===== src/rtl/register_types.sv =====
// Shared register-select definitions for the CPU datapath.
// cmd_t encodes NONE (0) and r0..r7 (1..8); 9..15 are illegal encodings.
// sel_valid() flags r0..r7, sel_idx() maps a valid selector to its storage index.
package register_types;

  localparam int unsigned NUM_REGS = 8;
  localparam int unsigned IDX_W    = 3;
  localparam int unsigned SEL_W    = 4;

  typedef enum logic [SEL_W-1:0] {
    NONE = 4'd0,
    R0   = 4'd1,
    R1   = 4'd2,
    R2   = 4'd3,
    R3   = 4'd4,
    R4   = 4'd5,
    R5   = 4'd6,
    R6   = 4'd7,
    R7   = 4'd8
  } cmd_t;

  // True only for r0..r7; NONE and 9..15 are "no register".
  function automatic logic sel_valid(input cmd_t sel);
    return (SEL_W'(sel) >= SEL_W'(R0)) && (SEL_W'(sel) <= SEL_W'(R7));
  endfunction

  // Storage index of a selector; only meaningful when sel_valid() is true.
  function automatic logic [IDX_W-1:0] sel_idx(input cmd_t sel);
    return IDX_W'(SEL_W'(sel) - SEL_W'(1));
  endfunction

  // Encodings 9..15 are illegal.
  function automatic logic sel_illegal(input cmd_t sel);
    return SEL_W'(sel) > SEL_W'(R7);
  endfunction

endpackage


===== src/rtl/reg_scoreboard.sv =====
// Pending-write scoreboard: one pending bit per register and the issue stall.
// Ports: clk, rst_n; rd_sel_a/rd_sel_b read selectors; wr_en/wr_sel write-back
// (clears pending); iss_en/iss_sel issue (sets pending); stall (combinational).
// Macro REG_FILE_BYPASS_EN: RAW hazards on the register being written back
// this cycle are suppressed, since the read port forwards wr_data.
module reg_scoreboard
  import register_types::*;
(
  input  logic             clk,
  input  logic             rst_n,
  input  logic [SEL_W-1:0] rd_sel_a,
  input  logic [SEL_W-1:0] rd_sel_b,
  input  logic             wr_en,
  input  logic [SEL_W-1:0] wr_sel,
  input  logic             iss_en,
  input  logic [SEL_W-1:0] iss_sel,
  output logic             stall
);

  logic [NUM_REGS-1:0] pending;
  logic [NUM_REGS-1:0] set_mask;
  logic [NUM_REGS-1:0] clr_mask;
  logic                raw_a;
  logic                raw_b;
  logic                waw;

  // One-hot set/clear requests from issue and write-back.
  always_comb begin
    set_mask = '0;
    clr_mask = '0;
    if (iss_en && sel_valid(cmd_t'(iss_sel))) set_mask[sel_idx(cmd_t'(iss_sel))] = 1'b1;
    if (wr_en && sel_valid(cmd_t'(wr_sel)))   clr_mask[sel_idx(cmd_t'(wr_sel))]   = 1'b1;
  end

  // Set is applied after clear so a same-register issue stays outstanding.
  always_ff @(posedge clk or negedge rst_n) begin
    if (!rst_n) pending <= '0;
    else        pending <= (pending & ~clr_mask) | set_mask;
  end

  // Hazard detection on the current selectors.
  always_comb begin
    raw_a = sel_valid(cmd_t'(rd_sel_a)) && pending[sel_idx(cmd_t'(rd_sel_a))];
    raw_b = sel_valid(cmd_t'(rd_sel_b)) && pending[sel_idx(cmd_t'(rd_sel_b))];
`ifdef REG_FILE_BYPASS_EN
    if (wr_en && (wr_sel == rd_sel_a)) raw_a = 1'b0;
    if (wr_en && (wr_sel == rd_sel_b)) raw_b = 1'b0;
`endif
    waw   = iss_en && sel_valid(cmd_t'(iss_sel)) && pending[sel_idx(cmd_t'(iss_sel))];
    stall = raw_a || raw_b || waw;
  end

endmodule


===== src/rtl/reg_file.sv =====
// Eight-entry register file: two registered read ports, one write port,
// pending-write scoreboard (reg_scoreboard) and a sticky illegal-selector flag.
// Ports: clk, rst_n; rd_sel_a/b -> rd_data_a/b (1-cycle latency); wr_en,
// wr_sel, wr_data write-back; iss_en, iss_sel issue; stall (combinational);
// sel_err (sticky until reset).
// Macro REG_FILE_BYPASS_EN: same-cycle write/read of one register forwards
// wr_data to the read port; otherwise the read returns the pre-write value.
module reg_file
  import register_types::*;
#(
  parameter int unsigned WIDTH = 16
) (
  input  logic             clk,
  input  logic             rst_n,
  input  logic [SEL_W-1:0] rd_sel_a,
  input  logic [SEL_W-1:0] rd_sel_b,
  output logic [WIDTH-1:0] rd_data_a,
  output logic [WIDTH-1:0] rd_data_b,
  input  logic             wr_en,
  input  logic [SEL_W-1:0] wr_sel,
  input  logic [WIDTH-1:0] wr_data,
  input  logic             iss_en,
  input  logic [SEL_W-1:0] iss_sel,
  output logic             stall,
  output logic             sel_err
);

  logic [WIDTH-1:0] regs [NUM_REGS];
  logic [WIDTH-1:0] rd_next_a;
  logic [WIDTH-1:0] rd_next_b;
  logic             wr_valid;
  logic             err_now;

  assign wr_valid = wr_en && sel_valid(cmd_t'(wr_sel));
  assign err_now  = sel_illegal(cmd_t'(rd_sel_a)) || sel_illegal(cmd_t'(rd_sel_b)) ||
                    (wr_en && sel_illegal(cmd_t'(wr_sel))) ||
                    (iss_en && sel_illegal(cmd_t'(iss_sel)));

  // Read-port next values; "no register" selectors read as zero.
  always_comb begin
    rd_next_a = '0;
    rd_next_b = '0;
    if (sel_valid(cmd_t'(rd_sel_a))) rd_next_a = regs[sel_idx(cmd_t'(rd_sel_a))];
    if (sel_valid(cmd_t'(rd_sel_b))) rd_next_b = regs[sel_idx(cmd_t'(rd_sel_b))];
`ifdef REG_FILE_BYPASS_EN
    if (wr_valid && (wr_sel == rd_sel_a)) rd_next_a = wr_data;
    if (wr_valid && (wr_sel == rd_sel_b)) rd_next_b = wr_data;
`endif
  end

  // Storage, read registers and sticky error flag.
  always_ff @(posedge clk or negedge rst_n) begin
    if (!rst_n) begin
      for (int unsigned i = 0; i < NUM_REGS; i++) regs[i] <= '0;
      rd_data_a <= '0;
      rd_data_b <= '0;
      sel_err   <= 1'b0;
    end else begin
      if (wr_valid) regs[sel_idx(cmd_t'(wr_sel))] <= wr_data;
      rd_data_a <= rd_next_a;
      rd_data_b <= rd_next_b;
      if (err_now) sel_err <= 1'b1;
    end
  end

  reg_scoreboard u_scoreboard (
    .clk      (clk),
    .rst_n    (rst_n),
    .rd_sel_a (rd_sel_a),
    .rd_sel_b (rd_sel_b),
    .wr_en    (wr_en),
    .wr_sel   (wr_sel),
    .iss_en   (iss_en),
    .iss_sel  (iss_sel),
    .stall    (stall)
  );

endmodule


===== config.mk =====
export PLATFORM = asap7
export DESIGN_NAME = reg_file
export DESIGN_NICKNAME = d
export VERILOG_FILES = /design/src/rtl/register_types.sv /design/src/rtl/reg_scoreboard.sv /design/src/rtl/reg_file.sv
export SDC_FILE = /design/constraint.sdc
export NUM_CORES = 1
export LEC_CHECK = 0
export BUFFER_PORTS_ARGS = -buffer_cell BUFx2_ASAP7_75t_R
export CAP_MARGIN = 40
export CORE_ASPECT_RATIO = 1.75
export CORE_UTILIZATION = 60
export CORNER = TC
export CTS_CLUSTER_SIZE = 28
export DETAILED_ROUTE_END_ITERATION = 10
export PLACE_DENSITY = 0.86
export SYNTH_ARGS = -nofsm -noshare
export SYNTH_HDL_FRONTEND = slang
export SYNTH_SLANG_ARGS = --single-unit

===== constraint.sdc =====
# times in ps, capacitances in fF
create_clock -name clk -period 420 [get_ports clk]
set_input_delay 42 -clock clk [delete_from_list [all_inputs] [get_ports clk]]
set_output_delay 42 -clock clk [all_outputs]
set_load 2 [all_outputs]

* Yosys cells after proc, flatten, opt, wreduce, memory -nomap -nowiden
Cells that the tools add are included.
** Storage, ports and cells
- Register bits after elaboration :: 169
- Bits of input ports :: 36
- Output and inout bits :: 34
- Logic and storage cells :: 86
** Cells by class
- $add $sub $neg :: 4
- Magnitude comparators :: 22
- Muxes and demuxes :: 23
- Bitwise logic cells :: 6
- Reduce and logical (&&, ||, !) cells :: 19
** Operators with widths (count)
- 128-bit bitwise mux :: 1
- 16-bit 2-to-1 mux :: 7
- 16-bit binary-select mux with 3-bit select :: 2
- 16-bit demux with 3-bit select :: 1
- 4-bit by 1-bit greater-or-equal comparator with 1-bit output (second input constant) :: 4
- 4-bit greater-than comparator (second input constant) :: 4
- 4-bit less-or-equal comparator (second input constant) :: 4
- 3-bit by 4-bit < comparator with 1-bit output (second input constant) :: 4
- 8-bit 2-to-1 mux :: 2
- 1-bit logical AND :: 14
- 4-bit greater-or-equal comparator (second input constant) :: 3
- 3-bit inverter with 4-bit output :: 3
- 3-bit by 1-bit subtractor with 3-bit output (second input constant) :: 4
- 1-bit binary-select mux with 3-bit select :: 3
- 8-bit bitwise AND :: 1
- 8-bit inverter :: 1
- 8-bit OR :: 1
- 1-bit demux with 3-bit select :: 2
- 3-bit by 1-bit greater-or-equal comparator with 1-bit output (second input constant) :: 2
- 1-bit logical OR :: 5
- 1-bit 2-to-1 mux :: 5
- 4-bit by 1-bit < comparator with 1-bit output (second input constant) :: 1

* Depth between registers and ports, before layout
Gate-level depths: netlist of run 1.
- Depth after elaboration :: 9
- Gate-level depth with buffers :: 7
- Mapped depth without buffers :: 5

* By module
Synthesis of run 1 repeated with hierarchy kept, for this count alone.
** Second synthesis, totals
- Cells, all modules :: 938
- Area total of the unflattened synthesis :: 139.137 um^2
** By module, submodules not included
- reg_file :: instances 1, cells an instance 842, area an instance 128.217 um^2, sequential area each 61.032 um^2
- reg_scoreboard :: instances 1, cells an instance 96, area an instance 10.920 um^2, sequential area each 3.033 um^2

* Worst setup path before layout of run 1
OpenSTA, ideal clock, no wires.
- Kind :: reg2out
- Start :: register u_scoreboard.pending[0]
- End :: output stall
- Data arrival time :: 217.0 ps
- Required time :: 378.0 ps
- Slack :: 161.0 ps
- Cell stages (with the launch flop) :: 6
- Buffers on the path :: 0
- Path through :: DFFASRHQNx1 > NOR2x1 > OA33x2 > OR3x1 > OA211x2 > AO221x1
** On the way
- Longest elaborated chain between the ends :: 5
- Elaborated cells on any way between the ends :: 11
- Classes of those cells :: mux (6); reduce/logical (5)
** Ends and longest elaborated chain
- start: declaration :: RTL line reg_scoreboard.sv:20 : logic [NUM_REGS-1:0] pending;
- start signal: assignment :: RTL line reg_scoreboard.sv:38 : else pending <= (pending & ~clr_mask) | set_mask;
- 1-bit binary-select mux with 3-bit select (on tied branches) :: RTL line reg_scoreboard.sv:43, reg_scoreboard.sv:44
- 1-bit 2-to-1 mux (on tied branches) :: RTL line reg_scoreboard.sv:43, reg_scoreboard.sv:44
- 1-bit logical AND (on tied branches) :: RTL line reg_scoreboard.sv:43, reg_scoreboard.sv:44
- 1-bit logical OR :: RTL line reg_scoreboard.sv:50 : stall = raw_a || raw_b || waw;
- 1-bit logical OR (*) :: RTL line reg_scoreboard.sv:50
- end: declaration :: RTL line reg_file.sv:24 : output logic stall,
Every way passes the cells marked *; elsewhere a longest branch is shown, timed or not. The select of a mux whose other input is x is not followed.

* Worst setup path in the final report of run 1
Same ends and word-level chain as after synthesis.

==> results.txt, run 1 <==
Setup TNS: 0 ps
Final setup viols: 0
Final Max Tran Viols: 0
Worst Setup Path Type: reg2out
Final worst setup slack: 40.0 ps
Gate Count Post-Synth: 907
Detailed-route DRC error count: 0
Initial cell density of the core: 60.7%
RSZ-0062 raised after global routing: false
Rows: 73
Die W: 13.4 um
Hold Vio Cnt, Final: 0
Cell depth of the worst flop-to-flop path: 5
Mean Syn Cell Area: 0.150 um^2
Mapped cell area: 136 um^2
YS warnings: 1
Largest net degree at the start of global routing: 62
CP bufs+invs: 1
Port Buffers: 69
Clock-pin slew on the worst setup and hold paths: 16 ps
Routed WL: 3.09 mm
Post-route ant nets: 0
Htree depth: 4
Post-DR wirelength/cell: 2.39 um
HP Class: in2reg
Hpwl dp: 2.07 mm
Die height: 21.9 um
First-pass GRT wire length: 4.78 mm
Core area: 224 um^2
Critical Path Stages: 6
Full die area: 293 um^2
Diode count: 0
Critical path data arrival time: 338 ps
Worst clock skew: 6.92 ps
Slew margin rel.: 44.4%
Most frequent cells in the layout: DFFASRHQNx1, TIEHIx1, AO21x1
Clock latency on the worst-skew pair: 88 ps
Netlist cell types: 34
Root cell of the clock tree: BUFx4
Post CTS Setup Buffer Count: 0
Share of cells above drive strength 1: 31.0%
Critical path peak fanout: 4
P&R area growth vs syn: 14.2%
Post-cts resize count: 0
IO Pins: 70
GR Overflow Total: 0
DRT iter0 DRCs: 246
Hold buffer count at CTS: 25
Layout net count: 1174
Max incr delay on CP: 74 ps
Final Core Density: 69.3%
Seq/Total Area, Yosys: 47.2%
Worst setup EP type: output port
Worst-margin pin slew: 178 ps
Status: complete, no violations
CP max stage cell: DFFASRHQNx1
Vias in the first global route: 8834
WHS Path Cells: 3
Clock buffer depth: 2
Total GRT Usage: 13.2%
Vias per cell: 7.58
P_leak: 97.6 nW
CTS Buf Count: 17
Final cycle utilization of the critical path: 90.5%
Final Critical Period: 380 ps
PwrDens: 9320 mW/mm^2
Setup crit start kind: register
Critical path required time: 378 ps
GP Congestion: 0.580
Sink Count: 169
F_max: 2630 MHz
Cell family with most CP delay: compound AO/OA/AOI/OAI gates
Synth Register Bits: 169
Setup WS pre-CTS: 102 ps
CTS tree: built
Cell Count, Final, Fillers Out: 1297
Max Cap Viol: 0
Drt pass-1 iters: 4
Peak supply drop: 2.63 mV
Cell Count Post-Placement: 1238
Crit-path cells: NOR2x1 > OA33x2 > OR3x1 > OA211x2 > AO221x1 > BUFx2
Vias: 9835
[state kept, by name, summed over array words and instances, names as in the netlist]
register              flops
u_scoreboard.pending      8
rd_data_a                16
sel_err                   1
rd_data_b                16
regs                    128
[where the power goes]
part	switching, mW	internal (mW)	total (mW)
logic	0.181	0.214	0.395
registers	0.0932	0.551	0.644
clock network	0.180	0.224	0.404
[cell type report]
cell class                 count  area, um^2
inverter                      74        3.27
sequential                   169        64.1
timing repair buffer         115        8.92
clock buffer                  24        4.45
multi-input combinational    592        61.8
tie                          169        7.39
fill                        1150        68.6
tap                          146        4.26
clock inverter                 8       0.714
[routing by layer]
metal  wire, um  global-route usage, %  part of all wire (%)
M5           86                   3.45                   2.8
M7            0                      0                     0
M2          887                   27.7                    29
M3         1720                   29.7                    55
M4          403                   3.21                    13
M6            0                      0                     0
[cells in the mapped netlist]
library cell  number  share of area (%)
XOR2x2             2               0.24
AO221x1            2               0.21
OAI21x1           32                2.8
NAND2x1           75                4.8
OR3x1             14               0.90
NAND2x2            2               0.21
NOR2x1            43                2.8
OA211x2           37                3.2
BUFx4f             3               0.26
BUFx3             23                1.5
OA33x2             2               0.21
AND2x2            23                1.5
AO21x1           129                8.3
OA21x2           104                7.8
OR2x2              1              0.064
AND2x4             1               0.11
DFFASRHQNx1      169                 47
AOI22x1           33                3.5
XNOR2x1            1               0.13
AND5x1             1              0.086
BUFx6f             9               0.97
TIEHIx1            1              0.032
NOR2x2             3               0.32
AND3x1            10               0.64
OA22x2            32                3.4
OAI22x1            1               0.11
XNOR2x2            1               0.12
INVx2              2              0.086
BUFx12f            1               0.19
INVx1             72                2.3
BUFx2             35                1.9
AO22x1            32                3.1
AO32x1            10               0.86
AOI21x1            1              0.086
[path summary, 6_finish.rpt]
kind                       slack [ps]                     from            to
min reg2reg                        73                 regs[92]      regs[92]
min in group asynchronous           6                    rst_n     regs[109]
max reg2reg                       200                 regs[35]  rd_data_a[3]
max                                40  u_scoreboard.pending[0]         stall
max in group asynchronous         281                    rst_n      regs[52]
min                                 5              wr_data[15]      regs[63]
[worst register-to-register path, stage by stage, from the launching register on]
cell	delay (ps)
DFFASRHQNx1	70
OA21x2	32
AO21x1	21
AO22x1	29
OAI21x1	11
OA211x2	35
[kinds of logic after synthesis]
| logic type | share of synthesized area [%] |
|---|---|
| AOI/OAI and AO/OA | 33.6 |
| buffers and inverters | 7.19 |
| other | 0.0322 |
| and+or+nand+nor | 11.4 |
| DFF | 47.2 |
| xor gates and xnor gates | 0.484 |
[stage by stage]
stage | hold slack [ps] | area [um^2] | total power [mW]
global route | 0.456 | 155 | 1.48
global placement | 72.5 | 148 | 1.03
detailed placement | 72.5 | 148 | 1.04
CTS | 0.613 | 155 | 1.44
finish | 4.75 | 155 | 1.44
floorplan | 20.8 | 143 | 0.962
Note: power is estimated with default switching activity, not from simulation.
==> run 2, diff against run 1 <==
--- a/config.mk
+++ b/config.mk
@@ -10,6 +10,7 @@
 export CORE_ASPECT_RATIO = 1.75
 export CORE_UTILIZATION = 60
 export CORNER = TC
+export CTS_BUF_LIST = BUFx8_ASAP7_75t_R
 export CTS_CLUSTER_SIZE = 28
 export DETAILED_ROUTE_END_ITERATION = 10
 export PLACE_DENSITY = 0.86
==> results.txt, run 2 (synthesized netlist as in run 1, its figures left out) <==
Critical path data arrival time: 316 ps
Max FFs per register: 128
Worst-margin pin slew: 186 ps
Biggest regs: regs (128), rd_data_a (16), rd_data_b (16)
Share of cells above drive strength 1: 29.2%
GR Overflow Total: 0
Vias per cell: 7.62
Max Cap Viol: 0
PwrDens: 9070 mW/mm^2
Status: finished with violations
Final Critical Period: 358 ps
Drt pass-1 iters: 4
Cell depth of the worst flop-to-flop path: 5
Diode count: 0
RSZ-0062 raised after global routing: false
Vias in the first global route: 8718
Clock latency on the worst-skew pair: 66 ps
Critical Path Stages: 6
Slew margin rel.: 41.7%
Clock-pin slew on the worst setup and hold paths: 17 ps
Hold Vio Cnt, Final: 1
Critical path peak fanout: 4
Worst setup EP type: output port
Cell Count Post-Placement: 1238
Pwr Total: 1.38 mW
Routed WL: 3.06 mm
Post-cts resize count: 0
Hpwl dp: 2.07 mm
P&R area growth vs syn: 12.2%
Worst clock skew: 5.22 ps
Crit-path cells: NOR2x1 > OA33x2 > OR3x1 > OA211x2 > AO221x1 > BUFx2
F_max: 2790 MHz
Full die area: 293 um^2
Peak supply drop: 2.42 mV
Port Buffers: 69
HP Class: in2async
Cell Count, Final, Fillers Out: 1270
Cell family with most CP delay: compound AO/OA/AOI/OAI gates
Post CTS Setup Buffer Count: 0
CP max stage cell: DFFASRHQNx1
Sink Count: 169
Final Max Tran Viols: 0
Total GRT Usage: 13.1%
Detailed-route DRC error count: 0
Setup TNS: 0 ps
Die height: 21.9 um
GP Congestion: 0.580
CTS tree: built
DRT iter0 DRCs: 222
Setup WS pre-CTS: 102 ps
Final worst setup slack: 61.9 ps
Final cycle utilization of the critical path: 85.3%
Critical path required time: 378 ps
Core area: 224 um^2
IO Pins: 70
P_leak: 94.2 nW
Layout net count: 1147
Die W: 13.4 um
Max incr delay on CP: 74 ps
Root cell of the clock tree: BUFx8
Clock buffer depth: 2
Post-route ant nets: 0
Vias: 9680
Biggest register: regs
Rows: 73
Post-DR wirelength/cell: 2.41 um
Htree depth: 4
Setup crit start kind: register
Largest net degree at the start of global routing: 70
Hold_ws: -0.988 ps
First-pass GRT wire length: 4.74 mm
Initial cell density of the core: 60.7%
Most frequent cells in the layout: DFFASRHQNx1, TIEHIx1, AO21x1
Violated checks: hold timing
Final setup viols: 0
Worst Setup Path Type: reg2out
Hold buffer count at CTS: 0
CP bufs+invs: 1
CTS Buf Count: 17
-- run 2: layer usage --
metal	wire length (um)	part of all wire, %	vias to the layer above	GRT usage (%)
M7	0	0	-	0
M6	0	0	0	0
M5	84	2.7	0	3.47
M4	405	13	85	3.23
M3	1700	56	841	29.5
M2	870	28	5323	27.4
M1	-	-	3431	-
-- run 2: path summary, 6_finish.rpt --
check	startpoint	endpoint	slack, ps
max	u_scoreboard.pending[0]	stall	62
min	rst_n	regs[70]	-1
max reg2reg	regs[35]	rd_data_a[3]	202
min reg2reg	regs[80]	regs[80]	73
max in group asynchronous	rst_n	regs[52]	286
min in group clk	iss_en	u_scoreboard.pending[7]	6
-- run 2: where the power goes --
part           internal (mW)  switching [mW]  total [mW]
clock                  0.172           0.174       0.346
sequential             0.550          0.0932       0.644
combinational          0.210           0.180       0.390
total                  0.933           0.447        1.38
-- run 2: final cells by class --
class	count	area [um^2]
fill	1151	71.4
sequential	169	64.1
multi-input combinational	592	61.8
tie	169	7.39
timing repair buffer	88	6.95
tap	146	4.26
clock buffer	20	3.50
inverter	74	3.27
clock inverter	12	0.919
-- run 2: worst reg2reg max path, stage delays in order, from the launching register on --
cell and delay, ps:
DFFASRHQNx1 70, OA21x2 32, AO21x1 21, AO22x1 29, OAI21x1 11, OA211x2 35
-- run 2: per-stage QoR --
stage,utilization [%],cell area (um^2)
CTS,68.1,152
finish,68.1,152
detailed placement,66.1,148
floorplan,-,143
global route,68.1,152
global placement,66.1,148
==> run 3, diff against run 2 <==
--- a/config.mk
+++ b/config.mk
@@ -11,9 +11,10 @@
 export CORE_UTILIZATION = 60
 export CORNER = TC
 export CTS_BUF_LIST = BUFx8_ASAP7_75t_R
-export CTS_CLUSTER_SIZE = 28
+export CTS_CLUSTER_SIZE = 40
 export DETAILED_ROUTE_END_ITERATION = 10
 export PLACE_DENSITY = 0.86
+export RECOVER_POWER = 50
 export SYNTH_ARGS = -nofsm -noshare
 export SYNTH_HDL_FRONTEND = slang
 export SYNTH_SLANG_ARGS = --single-unit
==> results.txt, run 3 (synthesized netlist as in run 1, its figures left out) <==
Status: complete, no violations
Post CTS Setup Buffer Count: 0
Share of cells above drive strength 1: 29.0%
Area of the multi-input gates: 61.7 um^2
Worst clock skew: 5.25 ps
Full die area: 293 um^2
Die height: 21.9 um
Vias per cell: 7.64
Max Cap Viol: 0
GP Congestion: 0.580
DRT iter0 DRCs: 228
Sequential Area: 64.1 um^2
IO Pins: 70
Core area: 224 um^2
Htree depth: 4
Total GRT Usage: 13.1%
Die W: 13.4 um
Setup TNS: 0 ps
Worst setup EP type: output port
PwrDens: 9080 mW/mm^2
Critical path required time: 378 ps
Hold Vio Cnt, Final: 0
HP Class: in2reg
Initial cell density of the core: 60.7%
Cell depth of the worst flop-to-flop path: 5
RR Startpoint: regs[35]
RR Endpoint: rd_data_a[3]
Worst-margin pin slew: 310 ps
P_leak: 93.8 nW
Pwr Total: 1.38 mW
Diode count: 0
Critical path data arrival time: 316 ps
GR Overflow Total: 0
CP Launch Point: u_scoreboard.pending[0]
FILL cells: 1156
Critical path peak fanout: 4
Max FFs per register: 128
Worst Setup Path Type: reg2out
Sink Count: 169
RSZ-0062 raised after global routing: false
Post-DR wirelength/cell: 2.42 um
Root cell of the clock tree: BUFx8
Vias in the first global route: 8718
Peak supply drop: 2.42 mV
Hold buffer count at CTS: 0
Detailed-route DRC error count: 0
Final setup viols: 0
Largest net degree at the start of global routing: 70
CTS tree: built
CTS Buf Count: 17
Drt pass-1 iters: 4
Port Buffers: 69
Final Max Tran Viols: 0
Most frequent cells in the layout: DFFASRHQNx1, TIEHIx1, AO21x1
Setup crit start kind: register
Hpwl dp: 2.07 mm
Post-route ant nets: 0
First-pass GRT wire length: 4.74 mm
Routed WL: 3.07 mm
Biggest regs: regs (128), rd_data_a (16), rd_data_b (16)
Biggest register: regs
Slew margin rel.: 3.17%
Final Critical Period: 358 ps
F_max: 2790 MHz
P&R area growth vs syn: 12.0%
R2r setup slk: 200 ps
Clock buffer depth: 2
Rows: 73
Clock-pin slew on the worst setup and hold paths: 18 ps
Clock latency on the worst-skew pair: 66 ps
Layout net count: 1147
Post-cts resize count: 0
Worst Setup EP: stall
Final cycle utilization of the critical path: 85.2%
Vias: 9704
==> run 3: cell count changes in the layout (fill, tap and decap cells not counted) <==
cell	before	now
NOR2x1	43	44
BUFx2	68	72
INVx1	74	75
BUFx6f	4	3
BUFx4	1	0
INVx2	4	3
NOR2x2	3	2
BUFx3	15	13
==> run 3: worst min-delay path by stage <==
stage	cells after the start	end	slack (ps)	from
2_1_floorplan	0	rd_data_a[0]	21	rst_n
3_3_place_gp	2	regs[82]	73	regs[82]
3_5_place_dp	2	regs[80]	73	regs[80]
4_1_cts	2	regs[14]	5	wr_data[14]
5_1_grt	2	u_scoreboard.pending[7]	3	iss_en
6_report	2	u_scoreboard.pending[7]	6	iss_en
==> run 3: metal layers <==
| metal | routed length, um | part of all wire [%] | track usage (%) | up-vias |
|---|---|---|---|---|
| M6 | 2 | 0.065 | 0 | 0 |
| M1 | - | - | - | 3431 |
| M3 | 1710 | 56 | 29.5 | 806 |
| M4 | 382 | 12 | 3.23 | 78 |
| M7 | 0 | 0 | 0 | - |
| M2 | 890 | 29 | 27.4 | 5387 |
| M5 | 85 | 2.8 | 3.47 | 2 |
==> run 3: layout make-up <==
type                       count  share of cell area (%)
tie                          169                    4.86
timing repair buffer          88                    4.49
clock buffer                  20                    2.30
multi-input combinational    592                    40.6
tap                          146                    2.80
sequential                   169                    42.2
inverter                      74                    2.14
clock inverter                12                   0.604
==> run 3: through the flow <==
stage / instances / utilization (%) / hold WS (ps) / instance area (um^2) / setup WS (ps)
2_1_floorplan: 1075 / - / 20.8 / 143 / 161
3_3_place_gp: 1238 / 66.1 / 72.5 / 148 / 102
3_5_place_dp: 1238 / 66.1 / 72.5 / 148 / 102
4_1_cts: 1270 / 68.1 / 4.84 / 152 / 60.5
5_1_grt: 1270 / 68.0 / 2.93 / 152 / 53.8
6_report: 1270 / 68.0 / 6.48 / 152 / 62.0
==> run 3: worst max-delay path: stages, from the launching register on <==
cell	delay [ps]
DFFASRHQNx1	74
NOR2x1	19
OA33x2	37
OR3x1	28
OA211x2	35
AO221x1	33
BUFx2	24
==> run 3: report_power, final <==
group	internal [mW]	switching [mW]	total [mW]	leakage [nW]
Sequential	0.551	0.0934	0.644	30.6
Clock	0.172	0.174	0.346	5.77
Combinational	0.210	0.180	0.389	57.5
Total	0.932	0.447	1.38	93.8
